===== src/rtl/btn_conditioner_pkg.sv =====
// Shared button-index map for the conditioner and the calculator top-level.
// btn_raw / btn_level / btn_pulse bit positions: c, l, u, r, d.
package btn_conditioner_pkg;

  localparam int unsigned IDX_BTNC  = 0;
  localparam int unsigned IDX_BTNL  = 1;
  localparam int unsigned IDX_BTNU  = 2;
  localparam int unsigned IDX_BTNR  = 3;
  localparam int unsigned IDX_BTND  = 4;
  localparam int unsigned BTN_COUNT = IDX_BTND + 1;

  // Nominal settle window: 10 ms at 100 MHz.
  localparam int unsigned DEBOUNCE_DEFAULT = 1000000;
  localparam int unsigned CNT_W_DEFAULT    = 24;

endpackage


===== src/rtl/btn_conditioner_debounce_1b.sv =====
// Single-channel button conditioner: 2-FF synchroniser, stability counter,
// debounced level register and press pulse.
// Ports:
//   clk       system clock (rising edge)
//   rst       synchronous active-high reset
//   btn_raw   raw asynchronous button input
//   btn_level debounced state, 1 = pressed (flop output)
//   btn_pulse one-cycle pulse when btn_level rises (flop output)
module btn_debounce_1b #(
  parameter int unsigned DEBOUNCE_CYCLES = 1000000,
  parameter int unsigned CNT_W           = 24
) (
  input  logic clk,
  input  logic rst,
  input  logic btn_raw,
  output logic btn_level,
  output logic btn_pulse
);

  localparam logic [CNT_W-1:0] CNT_LAST = CNT_W'(DEBOUNCE_CYCLES - 1);

  logic             r_s1;
  logic             r_s2;
  logic             r_stable;
  logic             r_pulse;
  logic [CNT_W-1:0] r_cnt;

  logic             w_stable_next;
  logic [CNT_W-1:0] w_cnt_next;

  // Count consecutive cycles where the synchronised input disagrees with the
  // accepted state; any agreement restarts the window.
  always_comb begin
    w_stable_next = r_stable;
    w_cnt_next    = '0;
    if (r_s2 != r_stable) begin
      if (r_cnt == CNT_LAST) begin
        w_stable_next = r_s2;
      end else begin
        w_cnt_next = r_cnt + CNT_W'(1);
      end
    end
  end

  // Synchroniser, counter, stable state and rising-edge pulse.
  always_ff @(posedge clk) begin
    if (rst) begin
      r_s1     <= 1'b0;
      r_s2     <= 1'b0;
      r_stable <= 1'b0;
      r_pulse  <= 1'b0;
      r_cnt    <= '0;
    end else begin
      r_s1     <= btn_raw;
      r_s2     <= r_s1;
      r_stable <= w_stable_next;
      r_pulse  <= w_stable_next & ~r_stable;
      r_cnt    <= w_cnt_next;
    end
  end

  assign btn_level = r_stable;
  assign btn_pulse = r_pulse;

endmodule


===== src/rtl/btn_conditioner.sv =====
// Push-button front end: one independent debounce channel per button.
// Ports:
//   clk       system clock (rising edge)
//   rst       synchronous active-high reset
//   btn_raw   raw buttons, bit map from btn_conditioner_pkg
//   btn_level debounced levels (opcode select)
//   btn_pulse one-cycle press pulses (accumulator clear/load)
module btn_conditioner
  import btn_conditioner_pkg::*;
#(
  parameter int unsigned NUM_BTN         = BTN_COUNT,
  parameter int unsigned DEBOUNCE_CYCLES = DEBOUNCE_DEFAULT,
  parameter int unsigned CNT_W           = CNT_W_DEFAULT
) (
  input  logic               clk,
  input  logic               rst,
  input  logic [NUM_BTN-1:0] btn_raw,
  output logic [NUM_BTN-1:0] btn_level,
  output logic [NUM_BTN-1:0] btn_pulse
);

  // No shared state between channels: simultaneous presses pulse together.
  for (genvar g = 0; g < NUM_BTN; g++) begin : g_ch
    btn_debounce_1b #(
      .DEBOUNCE_CYCLES (DEBOUNCE_CYCLES),
      .CNT_W           (CNT_W)
    ) u_deb (
      .clk       (clk),
      .rst       (rst),
      .btn_raw   (btn_raw[g]),
      .btn_level (btn_level[g]),
      .btn_pulse (btn_pulse[g])
    );
  end

endmodule


===== config.mk =====
export PLATFORM = ihp-sg13g2
export DESIGN_NAME = btn_conditioner
export DESIGN_NICKNAME = d
export VERILOG_FILES = /design/src/rtl/btn_conditioner_pkg.sv /design/src/rtl/btn_conditioner_debounce_1b.sv /design/src/rtl/btn_conditioner.sv
export SDC_FILE = /design/constraint.sdc
export NUM_CORES = 1
export LEC_CHECK = 0
export BUFFER_PORTS_ARGS = -buffer_cell sg13g2_buf_2
export CAP_MARGIN = 20
export CORE_ASPECT_RATIO = 0.7
export CORE_MARGIN = 25
export CORE_UTILIZATION = 67
export CTS_BUF_LIST = sg13g2_buf_8
export CTS_CLUSTER_DIAMETER = 150
export CTS_CLUSTER_SIZE = 7
export DETAILED_ROUTE_END_ITERATION = 6
export HOLD_SLACK_MARGIN = 0.03
export PLACE_DENSITY = 0.88
export SYNTH_ARGS = -nofsm -noshare
export SYNTH_HDL_FRONTEND = slang
export SYNTH_SLANG_ARGS = --single-unit

===== constraint.sdc =====
create_clock -name clk -period 2.4 [get_ports clk]
set_clock_uncertainty 0.1 [all_clocks]
set_input_delay 0.36 -clock clk [delete_from_list [all_inputs] [get_ports clk]]
set_output_delay 0.36 -clock clk [all_outputs]
set_load 0.01 [all_outputs]

==> results of run 1 <==
-- synthesized netlist by cell type (all sizes together) --
library cell	count	area, um2
dfrbpq	140	6860
nand2b	14	149
tiehi	1	7.26
nand2	39	287
or3	2	25.4
mux2	2	36.3
nor4	29	381
xor2	67	973
nor2	134	983
and2	13	118
xnor2	52	755
nor3	14	149
or2	2	20.0
nand4	39	425
o21ai	1	9.07
a21oi	4	36.3
nand3b	1	12.7
nand3	32	290
and3	2	25.4
buf	44	552
inv	20	109
nor2b	14	127
or4	3	43.5
and4	6	87.1
-- power by group --
group	switching (W)	total (W)	internal, W
Sequential	0.00000420	0.00318	0.00317
Clock	0.000729	0.00223	0.00151
Combinational	0.0000442	0.0000566	0.0000124
Total	0.000778	0.00547	0.00469
-- worst paths after layout --
check,start,to,slack (ps)
max reg2reg,g_ch[0].u_deb.r_cnt[0]$_SDFF_PP0_,g_ch[0].u_deb.r_cnt[19]$_SDFF_PP0_,440
max,g_ch[0].u_deb.r_cnt[0]$_SDFF_PP0_,g_ch[0].u_deb.r_cnt[19]$_SDFF_PP0_,440
min reg2reg,g_ch[4].u_deb.r_s1$_SDFF_PP0_,g_ch[4].u_deb.r_s2$_SDFF_PP0_,150
min,btn_raw[0],g_ch[0].u_deb.r_s1$_SDFF_PP0_,120
-- critical path: cells and delay by family (launching register included) --
kind | cells | cell delay, ps
AND/OR/NAND/NOR | 5 | 1130
buffers and inverters | 2 | 370
flip-flops | 1 | 240
-- state kept, by name, summed over array words and instances (netlist names) --
signal / count
g_ch.u_deb.btn_level: 5
g_ch.u_deb.r_cnt: 120
g_ch.u_deb.r_s2: 5
g_ch.u_deb.btn_pulse: 5
g_ch.u_deb.r_s1: 5
-- kinds of logic after synthesis --
family	Yosys count	synth area share, %
AND/OR/NAND/NOR	344	25.1
flip-flops	140	55.1
XOR/XNOR	119	13.9
buffers and inverters	64	5.30
AO/OA/AOI/OAI	5	0.364
multiplexers	2	0.291
other	1	0.0583
-- metal layers --
metal / wire [um] / GRT usage, %
Metal2: 10600 / 20.6
Metal3: 6600 / 9.73
Metal4: 648 / 0
Metal5: 113 / 0
-- stage by stage --
step | hold WS (ps) | setup slack, ps | cell area [um2] | std cells
after floorplan | 146 | 1120 | 13500 | 814
after global placement | 148 | 757 | 13200 | 809
after detailed placement | 152 | 552 | 13200 | 809
after CTS | 96.7 | 488 | 14400 | 870
after global routing | 92.3 | 345 | 14400 | 870
final | 117 | 443 | 14400 | 870
-- cells in the final DEF, fill, tap and decap left out, drive strengths merged, types with 32 or more instances in the layout --
| cell | instances |
|---|---|
| buf | 88 |
| dfrbpq | 140 |
| inv | 32 |
| nand2 | 39 |
| nand3 | 32 |
| nand4 | 39 |
| nor2 | 134 |
| tiehi | 140 |
| xnor2 | 52 |
| xor2 | 67 |
-- area by class of cell --
class                      count  area [um2]
multi-input combinational    470        4930
clock inverter                12        65.3
sequential                   140        6860
clock buffer                  49        1160
tie                          140        1020
timing repair buffer          39         312
fill                         630        3340
inverter                      20         109
==> impl_metrics.env, run 1 <==
export IMPL_path_class="register to register"
export IMPL_postCtsSetupBuffers=0
export IMPL_routed_wl_um=17900
export IMPL_syn_avg_cell_area_um2=18.5
export IMPL_violations="max-fanout violations"
export IMPL_critPathMaxStageDelay_ps=360
export IMPL_crit_chain="nand4_1, nor3_2, nand4_1, nand2_2, buf_1, buf_1, nor2_1"
export IMPL_netlist_instances=675
export IMPL_drv_slew=0
export IMPL_nWellTaps=0
export IMPL_clock_latency_ps=300
export IMPL_cts_resized_gates=0
export IMPL_max_freq_ghz=0.511
export IMPL_layout_worst_path_cycle_share_pct=81.5
export IMPL_port_buffers=16
export IMPL_final_setup_tns_ps=0
export IMPL_cts_htree_levels=5
export IMPL_area_delta_synth_final_pct=16.0
export IMPL_cts_sinks=140
export IMPL_io_pins=17
export IMPL_die_area_um2=34900
export IMPL_gp_congestion=0.463
export IMPL_ctsHoldBuffers=0
export IMPL_hold_viol_final=0
export IMPL_ys_seq_elements=140
export IMPL_worstRegToRegCells=7
export IMPL_endpoint_kind="register"
export IMPL_maxSlewHeadroom_pct=84.9
export IMPL_p_total_w=0.00547
export IMPL_setup_viol=0
export IMPL_synth_cell_type_count=33
export IMPL_root_buffer="buf_8"
export IMPL_worstMarginPinSlew_ps=379
export IMPL_start_util_pct=70.0
export IMPL_grt_usage_pct=7.24
export IMPL_leakagePower_nw=298
export IMPL_antenna_cells=0
export IMPL_period_needed_ps=1960
export IMPL_drive_gt1_share_pct=9.54
export IMPL_worstHoldPathType="input pin to register"
export IMPL_die_w_um=213
export IMPL_p_per_area_nw_per_um2=378
export IMPL_layout_nets=867
export IMPL_cp_max_fo=8
export IMPL_whs_path_depth=2
export IMPL_cts_tree="done"
export IMPL_antenna_found_initial=0
export IMPL_yosysWarnings=1
export IMPL_clk_pin_slew_worst_paths_ps=30
export IMPL_first_pass_iters=4
export IMPL_ant_nets=0
export IMPL_viasPerCell=5.51
export IMPL_grt_pass1_wl_um=30100
export IMPL_num_rows=29
export IMPL_worstPathRequired_ps=2460
export IMPL_crit_path_start_kind="register"
export IMPL_arrival_ps=2020
export IMPL_die_height_um=164
export IMPL_clock_path_buffers=3
export IMPL_maxCapViolCount=0
export IMPL_rsz0062_at_grt="no"
export IMPL_drv_fanout=1
export IMPL_ys_seq_area_share_pct=55.1
export IMPL_drt_iter0_drc=341
export IMPL_route_detailed_drc=0
export IMPL_grt_max_degree=17
export IMPL_wl_per_cell_um=20.6
export IMPL_status="finished, violations left"
export IMPL_grt_pass1_vias=4945
export IMPL_core_area_um2=17800
export IMPL_utilization_pct=81.2
export IMPL_place_hpwl_um=12800
export IMPL_cts_buffers=49
export IMPL_vias=4798
export IMPL_vdd_ir_drop_max_uv=5210
export IMPL_syn_area_um2=12500
export IMPL_critical_path_slowest_cell="nand4_1"
export IMPL_gr_total_overflow=0
Note: power is estimated with default switching activity, not from simulation.
==> run 2, diff against run 1 <==
Settings changed: ABC_AREA set to 1, CORE_UTILIZATION 67 to 62, PLACE_DENSITY 0.88 to 0.82.
Clock period 2.4 ns to 1.9 ns, I/O delays scaled along.
==> run 2 against run 1 <==
The run ends with max-fanout violations, negative setup slack unresolved; clock power is 28% higher; count of clock-buffer cells in the layout stayed put; critical endpoint is now g_ch[0].u_deb.r_cnt[23]$_SDFF_PP0_; die area is 1.8% higher.
==> impl_metrics.env, run 2 <==
export IMPL_routed_wl_um=20300
export IMPL_die_w_um=215
export IMPL_hold_viol_final=0
export IMPL_drt_iter0_drc=366
export IMPL_power_frac_seq_pct=57.8
export IMPL_clkPwrFrac_pct=41.0
export IMPL_worstPathRequired_ps=1970
export IMPL_utilization_pct=81.8
export IMPL_crit_path_start_kind="register"
export IMPL_grt_usage_pct=7.27
export IMPL_setup_ws_ps=-111
export IMPL_p_sw_share_pct=14.5
export IMPL_nWellTaps=0
export IMPL_switchingPower_w=0.00101
export IMPL_ant_nets=0
export IMPL_cts_sinks=140
export IMPL_core_area_um2=18600
export IMPL_root_buffer="buf_8"
export IMPL_viasPerCell=5.35
export IMPL_start_util_pct=63.5
export IMPL_port_buffers=16
export IMPL_drv_slew=0
export IMPL_place_hpwl_um=12800
export IMPL_vdd_ir_drop_max_uv=7860
export IMPL_grt_pass1_wl_um=30900
export IMPL_wl_per_cell_um=19.1
export IMPL_worstMarginPinSlew_ps=257
export IMPL_rsz0062_at_grt="yes"
export IMPL_rrSetupSlack_ps=-110
export IMPL_reg2reg_from="g_ch[0].u_deb.r_cnt[0]$_SDFF_PP0_"
export IMPL_leakagePower_nw=310
export IMPL_first_pass_iters=5
export IMPL_vias=5672
export IMPL_layout_commonest_cell="tiehi"
export IMPL_num_rows=30
export IMPL_gr_total_overflow=0
export IMPL_violations="max-fanout violations, negative setup slack"
export IMPL_clock_path_buffers=3
export IMPL_final_cell_mix="tiehi (140), nor2_1 (130), dfrbpq_1 (127)"
export IMPL_die_height_um=165
export IMPL_maxSlewHeadroom_pct=89.8
export IMPL_grt_pass1_vias=5228
export IMPL_cp_max_fo=4
export IMPL_r2r_end="g_ch[0].u_deb.r_cnt[23]$_SDFF_PP0_"
export IMPL_synth_top_cell_area_share_pct=58.1
export IMPL_antenna_found_initial=0
export IMPL_syn_avg_cell_area_um2=16.0
export IMPL_yosysMostFrequentCell="dfrbpq_1"
export IMPL_clk_pin_slew_worst_paths_ps=30
export IMPL_dp_slack_ps=-42.5
export IMPL_hold_ws_ps=54.0
export IMPL_max_freq_ghz=0.497
export IMPL_drive_gt1_share_pct=15.6
export IMPL_endpoint_kind="register"
export IMPL_holdCritStartpoint="btn_raw[0]"
export IMPL_pwr_share_comb_pct=1.1
export IMPL_intPower_w=0.00593
export IMPL_final_setup_tns_ps=-369
export IMPL_drv_fanout=1
export IMPL_syn_area_um2=11800
export IMPL_worstRegToRegCells=15
export IMPL_io_pins=17
export IMPL_area_delta_synth_final_pct=28.8
export IMPL_antenna_cells=0
export IMPL_period_needed_ps=2010
export IMPL_netlist_instances=738
export IMPL_setup_viol=8
export IMPL_arrival_ps=2080
export IMPL_worstHoldPathType="input pin to register"
export IMPL_largest_reg_flops=120
export IMPL_ys_seq_elements=140
export IMPL_cts_htree_levels=5
export IMPL_synth_common_cells="dfrbpq_1 (140), nor2_1 (138), inv_1 (105), nor3_1 (105), nand2_1 (60)"
export IMPL_p_per_area_nw_per_um2=456
export IMPL_holdPathEnd="g_ch[0].u_deb.r_s1$_SDFF_PP0_"
export IMPL_yosysWarnings=1
export IMPL_die_area_um2=35600
export IMPL_route_detailed_drc=0
export IMPL_status="finished, violations left"
export IMPL_cts_tree="done"
export IMPL_yosysTopAreaCell="dfrbpq_1"
export IMPL_layout_worst_path_cycle_share_pct=106
export IMPL_n_fill_cell=692
export IMPL_ys_seq_area_share_pct=58.1
export IMPL_top_register="g_ch.u_deb.r_cnt"
export IMPL_path_class="register to register"
export IMPL_cts_buffers=49
export IMPL_grt_max_degree=17
export IMPL_layout_nets=1058
export IMPL_synth_ff_type="dfrbpq_1"
export IMPL_synth_cell_type_count=28
export IMPL_maxCapViolCount=0
export IMPL_whs_path_depth=2
export IMPL_clock_latency_ps=300
export IMPL_gp_congestion=0.473
export IMPL_ys_top_cells_by_area="dfrbpq_1 (58%), nor2_1 (8.5%), nor3_1 (8.1%)"
run 2: cell types whose count changed in the layout (fill, tap and decap cells not counted), moves of 18 or more:
cell / before / now
nand2_2: 1 / 19
nand4_1: 39 / 14
nor3_1: 11 / 96
nor3_2: 3 / 24
xor2_1: 67 / 0
xnor2_1: 52 / 1
inv_1: 32 / 116
nand2_1: 38 / 57
buf_1: 23 / 117
run 2: kinds of logic (layout without fill, tap and decap cells):
group / count (synthesis) / after routing / share of synthesized area, %
flops: 140 / 140 / 58.1
simple gates: 441 / 441 / 33.3
compound gates: 29 / 29 / 2.29
buf+inv: 126 / 310 / 6.19
xor+xnor: 1 / 1 / 0.123
other cells: 1 / 140 / 0.0614
run 2: worst max-delay path, stage by stage (launching register included):
cell,delay [ps]
dfrbpq_2,190
nand2_2,60
nor2b_2,80
nand2_2,70
nor2b_2,80
nand3_1,120
nor2b_2,110
nand2_2,90
nor2b_2,100
nand3_1,170
nor3_2,120
buf_2,120
nand2_2,90
nor3_2,180
nand3_1,130
a21oi_1,90
run 2: area by class of cell:
cell class                      count  area [um2]  share of cell area (%)
Clock buffer                       49        1160                    7.59
Timing Repair Buffer              144        1160                    7.61
Clock inverter                     12        65.3                   0.429
Tie cell                          140        1020                    6.68
Sequential cell                   140        6880                    45.2
Multi-Input combinational cell    471        4370                    28.7
Inverter                          105         573                    3.77
run 2: power groups by stage:
stage | Clock, W | Sequential [W] | Combinational, W
after global routing | 0.00302 | 0.00401 | 0.0000910
after floorplan | 0 | 0.00404 | 0.0000500
after CTS | 0.00287 | 0.00401 | 0.0000681
final | 0.00285 | 0.00401 | 0.0000792
after detailed placement | 0 | 0.00404 | 0.0000650
after global placement | 0 | 0.00404 | 0.0000641
run 2: worst max-delay path by stage:
stage	startpoint	end	slack, ps	cells after the start
after floorplan	g_ch[2].u_deb.r_cnt[0]$_SDFF_PP0_	g_ch[2].u_deb.r_cnt[22]$_SDFF_PP0_	190	12
after global placement	g_ch[1].u_deb.r_cnt[0]$_SDFF_PP0_	g_ch[1].u_deb.r_cnt[23]$_SDFF_PP0_	60	11
after detailed placement	g_ch[4].u_deb.r_cnt[0]$_SDFF_PP0_	g_ch[4].u_deb.r_cnt[20]$_SDFF_PP0_	-40	15
after CTS	g_ch[0].u_deb.r_cnt[0]$_SDFF_PP0_	g_ch[0].u_deb.r_cnt[19]$_SDFF_PP0_	-10	16
after global routing	g_ch[0].u_deb.r_cnt[0]$_SDFF_PP0_	g_ch[0].u_deb.r_cnt[23]$_SDFF_PP0_	-260	15
final	g_ch[0].u_deb.r_cnt[0]$_SDFF_PP0_	g_ch[0].u_deb.r_cnt[23]$_SDFF_PP0_	-110	15
run 2: layer usage:
| metal | vias to the layer above | GRT usage, % | wire length [um] |
|---|---|---|---|
| Metal5 | - | 0 | 37 |
| Metal4 | 2 | 0 | 929 |
| Metal3 | 175 | 10.1 | 7630 |
| Metal2 | 2506 | 20.1 | 11700 |
| Metal1 | 2989 | - | - |
run 2: stage by stage:
stage	cells	cell area [um2]	total power [W]
after CTS	989	14500	0.00695
after floorplan	877	12800	0.00409
final	1061	15200	0.00694
after global placement	898	13000	0.00411
after detailed placement	898	13000	0.00411
after global routing	1061	15200	0.00712
run 2: what timing repair did:
action	4_1_cts	5_1_grt
hold buffers	2	2
pin swaps	14	43
endpoints found under the hold margin	2	2
gates resized for setup	1	44
setup buffers	28	73
setup endpoints to repair	12	55
==> run 3, diff against run 2 <==
Settings changed: SYNTH_HIERARCHICAL set to 1.
==> run 3 against run 2 <==
The flow still finishes with violations (max-fanout violations, negative setup slack); fmax is 5.4% higher; clock power hardly changed; setup slack better by 100 ps; design area is 3.7% lower; largest power group unchanged; highest routed layer is now Metal4.
==> impl_metrics.env, run 3 <==
export IMPL_crit_start="g_ch[3].u_deb/r_cnt[0]$_SDFF_PP0_"
export IMPL_setup_viol=1
export IMPL_ys_seq_area_share_pct=58.6
export IMPL_cts_buffers=49
export IMPL_yosys_mux_area_fraction_pct=0
export IMPL_place_hpwl_um=12900
export IMPL_die_height_um=165
export IMPL_n_fill_cell=738
export IMPL_top_register="g_ch.u_deb/r_cnt"
export IMPL_path_class="register to register"
export IMPL_max_freq_ghz=0.524
export IMPL_grt_max_degree=17
export IMPL_violations="max-fanout violations, negative setup slack"
export IMPL_gp_congestion=0.466
export IMPL_status="finished, violations left"
export IMPL_vias=5435
export IMPL_yosysMostFrequentCell="nor2_1"
export IMPL_die_w_um=214
export IMPL_drv_slew=0
export IMPL_drive_gt1_share_pct=11.6
export IMPL_layout_worst_path_cycle_share_pct=100
export IMPL_rrSetupSlack_ps=-9
export IMPL_largest_reg_flops=120
export IMPL_crit_path_start_kind="register"
export IMPL_maxCapViolCount=0
export IMPL_netlist_instances=745
export IMPL_intPower_w=0.00593
export IMPL_layout_nets=1017
export IMPL_setup_ws_ps=-8.52
export IMPL_clock_latency_ps=300
export IMPL_worstPathRequired_ps=1980
export IMPL_cts_htree_levels=5
export IMPL_reg2reg_from="g_ch[3].u_deb/r_cnt[0]$_SDFF_PP0_"
export IMPL_start_util_pct=63.1
export IMPL_cts_tree="done"
export IMPL_yosysTopAreaCell="dfrbpq_1"
export IMPL_syn_area_um2=11700
export IMPL_rsz0062_at_grt="yes"
export IMPL_endpoint_kind="register"
export IMPL_switchingPower_w=0.00102
export IMPL_arrival_ps=1990
export IMPL_ant_nets=0
export IMPL_final_cell_mix="nor2_1 (154), tiehi (140), dfrbpq_1 (135)"
export IMPL_syn_avg_cell_area_um2=15.7
export IMPL_gr_total_overflow=0
export IMPL_synth_ff_type="dfrbpq_1"
export IMPL_io_pins=17
export IMPL_clkPwrFrac_pct=41.1
export IMPL_multi_input_area_um2=4210
export IMPL_design_area_um2=14700
export IMPL_cts_sinks=140
export IMPL_wl_per_cell_um=18.2
export IMPL_ys_top_cells_by_area="dfrbpq_1 (59%), nor2_1 (9.6%), nor3_1 (8.5%)"
export IMPL_place_inst=923
export IMPL_maxSlewHeadroom_pct=90.6
export IMPL_worstMarginPinSlew_ps=237
export IMPL_period_needed_ps=1910
export IMPL_synth_cell_type_count=20
export IMPL_cp_max_fo=5
export IMPL_synth_comb_area_leader="simple AND/OR/NAND/NOR gates"
export IMPL_hold_viol_final=0
export IMPL_synth_common_cells="nor2_1 (155), dfrbpq_1 (140), nor3_1 (110), inv_1 (100), nand2_1 (80)"
export IMPL_grt_pass1_wl_um=30200
export IMPL_yosysWarnings=8
export IMPL_route_detailed_drc=0
export IMPL_root_buffer="buf_8"
export IMPL_antenna_cells=0
export IMPL_num_rows=30
export IMPL_area_delta_synth_final_pct=25.1
export IMPL_viasPerCell=5.33
export IMPL_drv_fanout=1
export IMPL_instances_no_fill=1020
export IMPL_power_frac_seq_pct=57.7
export IMPL_clk_pin_slew_worst_paths_ps=20
export IMPL_post_dp_cell_area_um2=13000
export IMPL_routed_wl_um=18600
export IMPL_nWellTaps=0
export IMPL_layout_commonest_cell="nor2_1"
export IMPL_yosys_area_share_simple_pct=34.0
export IMPL_first_pass_iters=5
export IMPL_die_area_um2=35400
export IMPL_synth_xor_area_share_pct=0
export IMPL_worstHoldPathType="input pin to register"
export IMPL_clock_path_buffers=3
export IMPL_holdCritStartpoint="rst"
export IMPL_leakagePower_nw=332
export IMPL_grt_usage_pct=7.17
export IMPL_p_sw_share_pct=14.6
export IMPL_pwr_share_comb_pct=1.1
export IMPL_p_per_area_nw_per_um2=474
export IMPL_drt_iter0_drc=376
export IMPL_seq_area_um2=6870
export IMPL_synth_compound_area_share_pct=1.55
export IMPL_ys_seq_elements=140
export IMPL_core_area_um2=18600
export IMPL_grt_pass1_vias=5257
export IMPL_antenna_found_initial=0
export IMPL_synth_top_cell_area_share_pct=58.6
export IMPL_vdd_ir_drop_max_uv=5480
export IMPL_port_buffers=16
export IMPL_utilization_pct=79.0
## run 3: logic make-up after synthesis
group | after synthesis
AND/OR/NAND/NOR | 465
AO/OA/AOI/OAI | 20
buffers and inverters | 115
flip-flops | 140
other | 5
## run 3: worst max-delay path, stage by stage (launching register included)
cell and delay, ps:
dfrbpq_2 190, nand2_2 70, nor3_2 90, nand4_1 240, nor3_2 170, nand3_1 180
nor3_2 160, nand3_1 100, buf_4 110, nor2b_2 100, nand3_1 120, nand2b_1 60
nor2b_1 90
## run 3: area by class of cell
type	count	area share (%)
Clock buffer	49	7.89
Clock inverter	12	0.446
Inverter	105	3.97
Multi-Input combinational cell	485	28.7
Sequential cell	140	46.9
Tie cell	140	6.93
Timing Repair Buffer	89	5.16
## run 3: per-stage QoR
| step | TNS [ps] | hold slack [ps] | setup slack [ps] | total power [W] |
|---|---|---|---|---|
| 6_report | -8.52 | 75.4 | -8.52 | 0.00695 |
| 5_1_grt | -829 | 61.5 | -94.4 | 0.00714 |
| 4_1_cts | 0 | 58.7 | 10.9 | 0.00697 |
| 3_5_place_dp | -66.0 | 150 | -30.3 | 0.00411 |
| 3_3_place_gp | 0 | 149 | 149 | 0.00411 |
| 2_1_floorplan | 0 | 143 | 242 | 0.00409 |
## run 3: timing repair
action / 4_1_cts / 5_1_grt
endpoints found under the setup margin: 5 / 34
hold endpoints to repair: 5 / 0
pin swaps: 1 / 18
hold buffers: 5 / 0
resized for setup: 0 / 15
setup buffers: 1 / 30
## run 3: routing by layer
layer | vias up | wire, um | track usage (%)
Metal5 | - | 0 | 0
Metal4 | 0 | 665 | 0.0510
Metal3 | 146 | 7130 | 10.0
Metal2 | 2377 | 10800 | 19.8
Metal1 | 2912 | - | -
## run 3: final timing paths
| kind | cells past startpoint | to |
|---|---|---|
| setup / recovery | 12 | g_ch[3].u_deb/r_cnt[23]$_SDFF_PP0_ |
| hold / removal | 2 | g_ch[2].u_deb/btn_level$_SDFF_PP0_ |
| setup reg to reg | 12 | g_ch[3].u_deb/r_cnt[23]$_SDFF_PP0_ |
| hold reg to reg | 1 | g_ch[2].u_deb/r_s2$_SDFF_PP0_ |
## run 3: power groups by stage
| stage | Combinational, W | Sequential (W) | Clock (W) |
|---|---|---|---|
| final | 0.0000790 | 0.00401 | 0.00286 |
| after global routing | 0.0000913 | 0.00401 | 0.00304 |
| after CTS | 0.0000716 | 0.00401 | 0.00288 |
| after detailed placement | 0.0000652 | 0.00404 | 0 |
| after global placement | 0.0000639 | 0.00404 | 0 |
| after floorplan | 0.0000476 | 0.00404 | 0 |
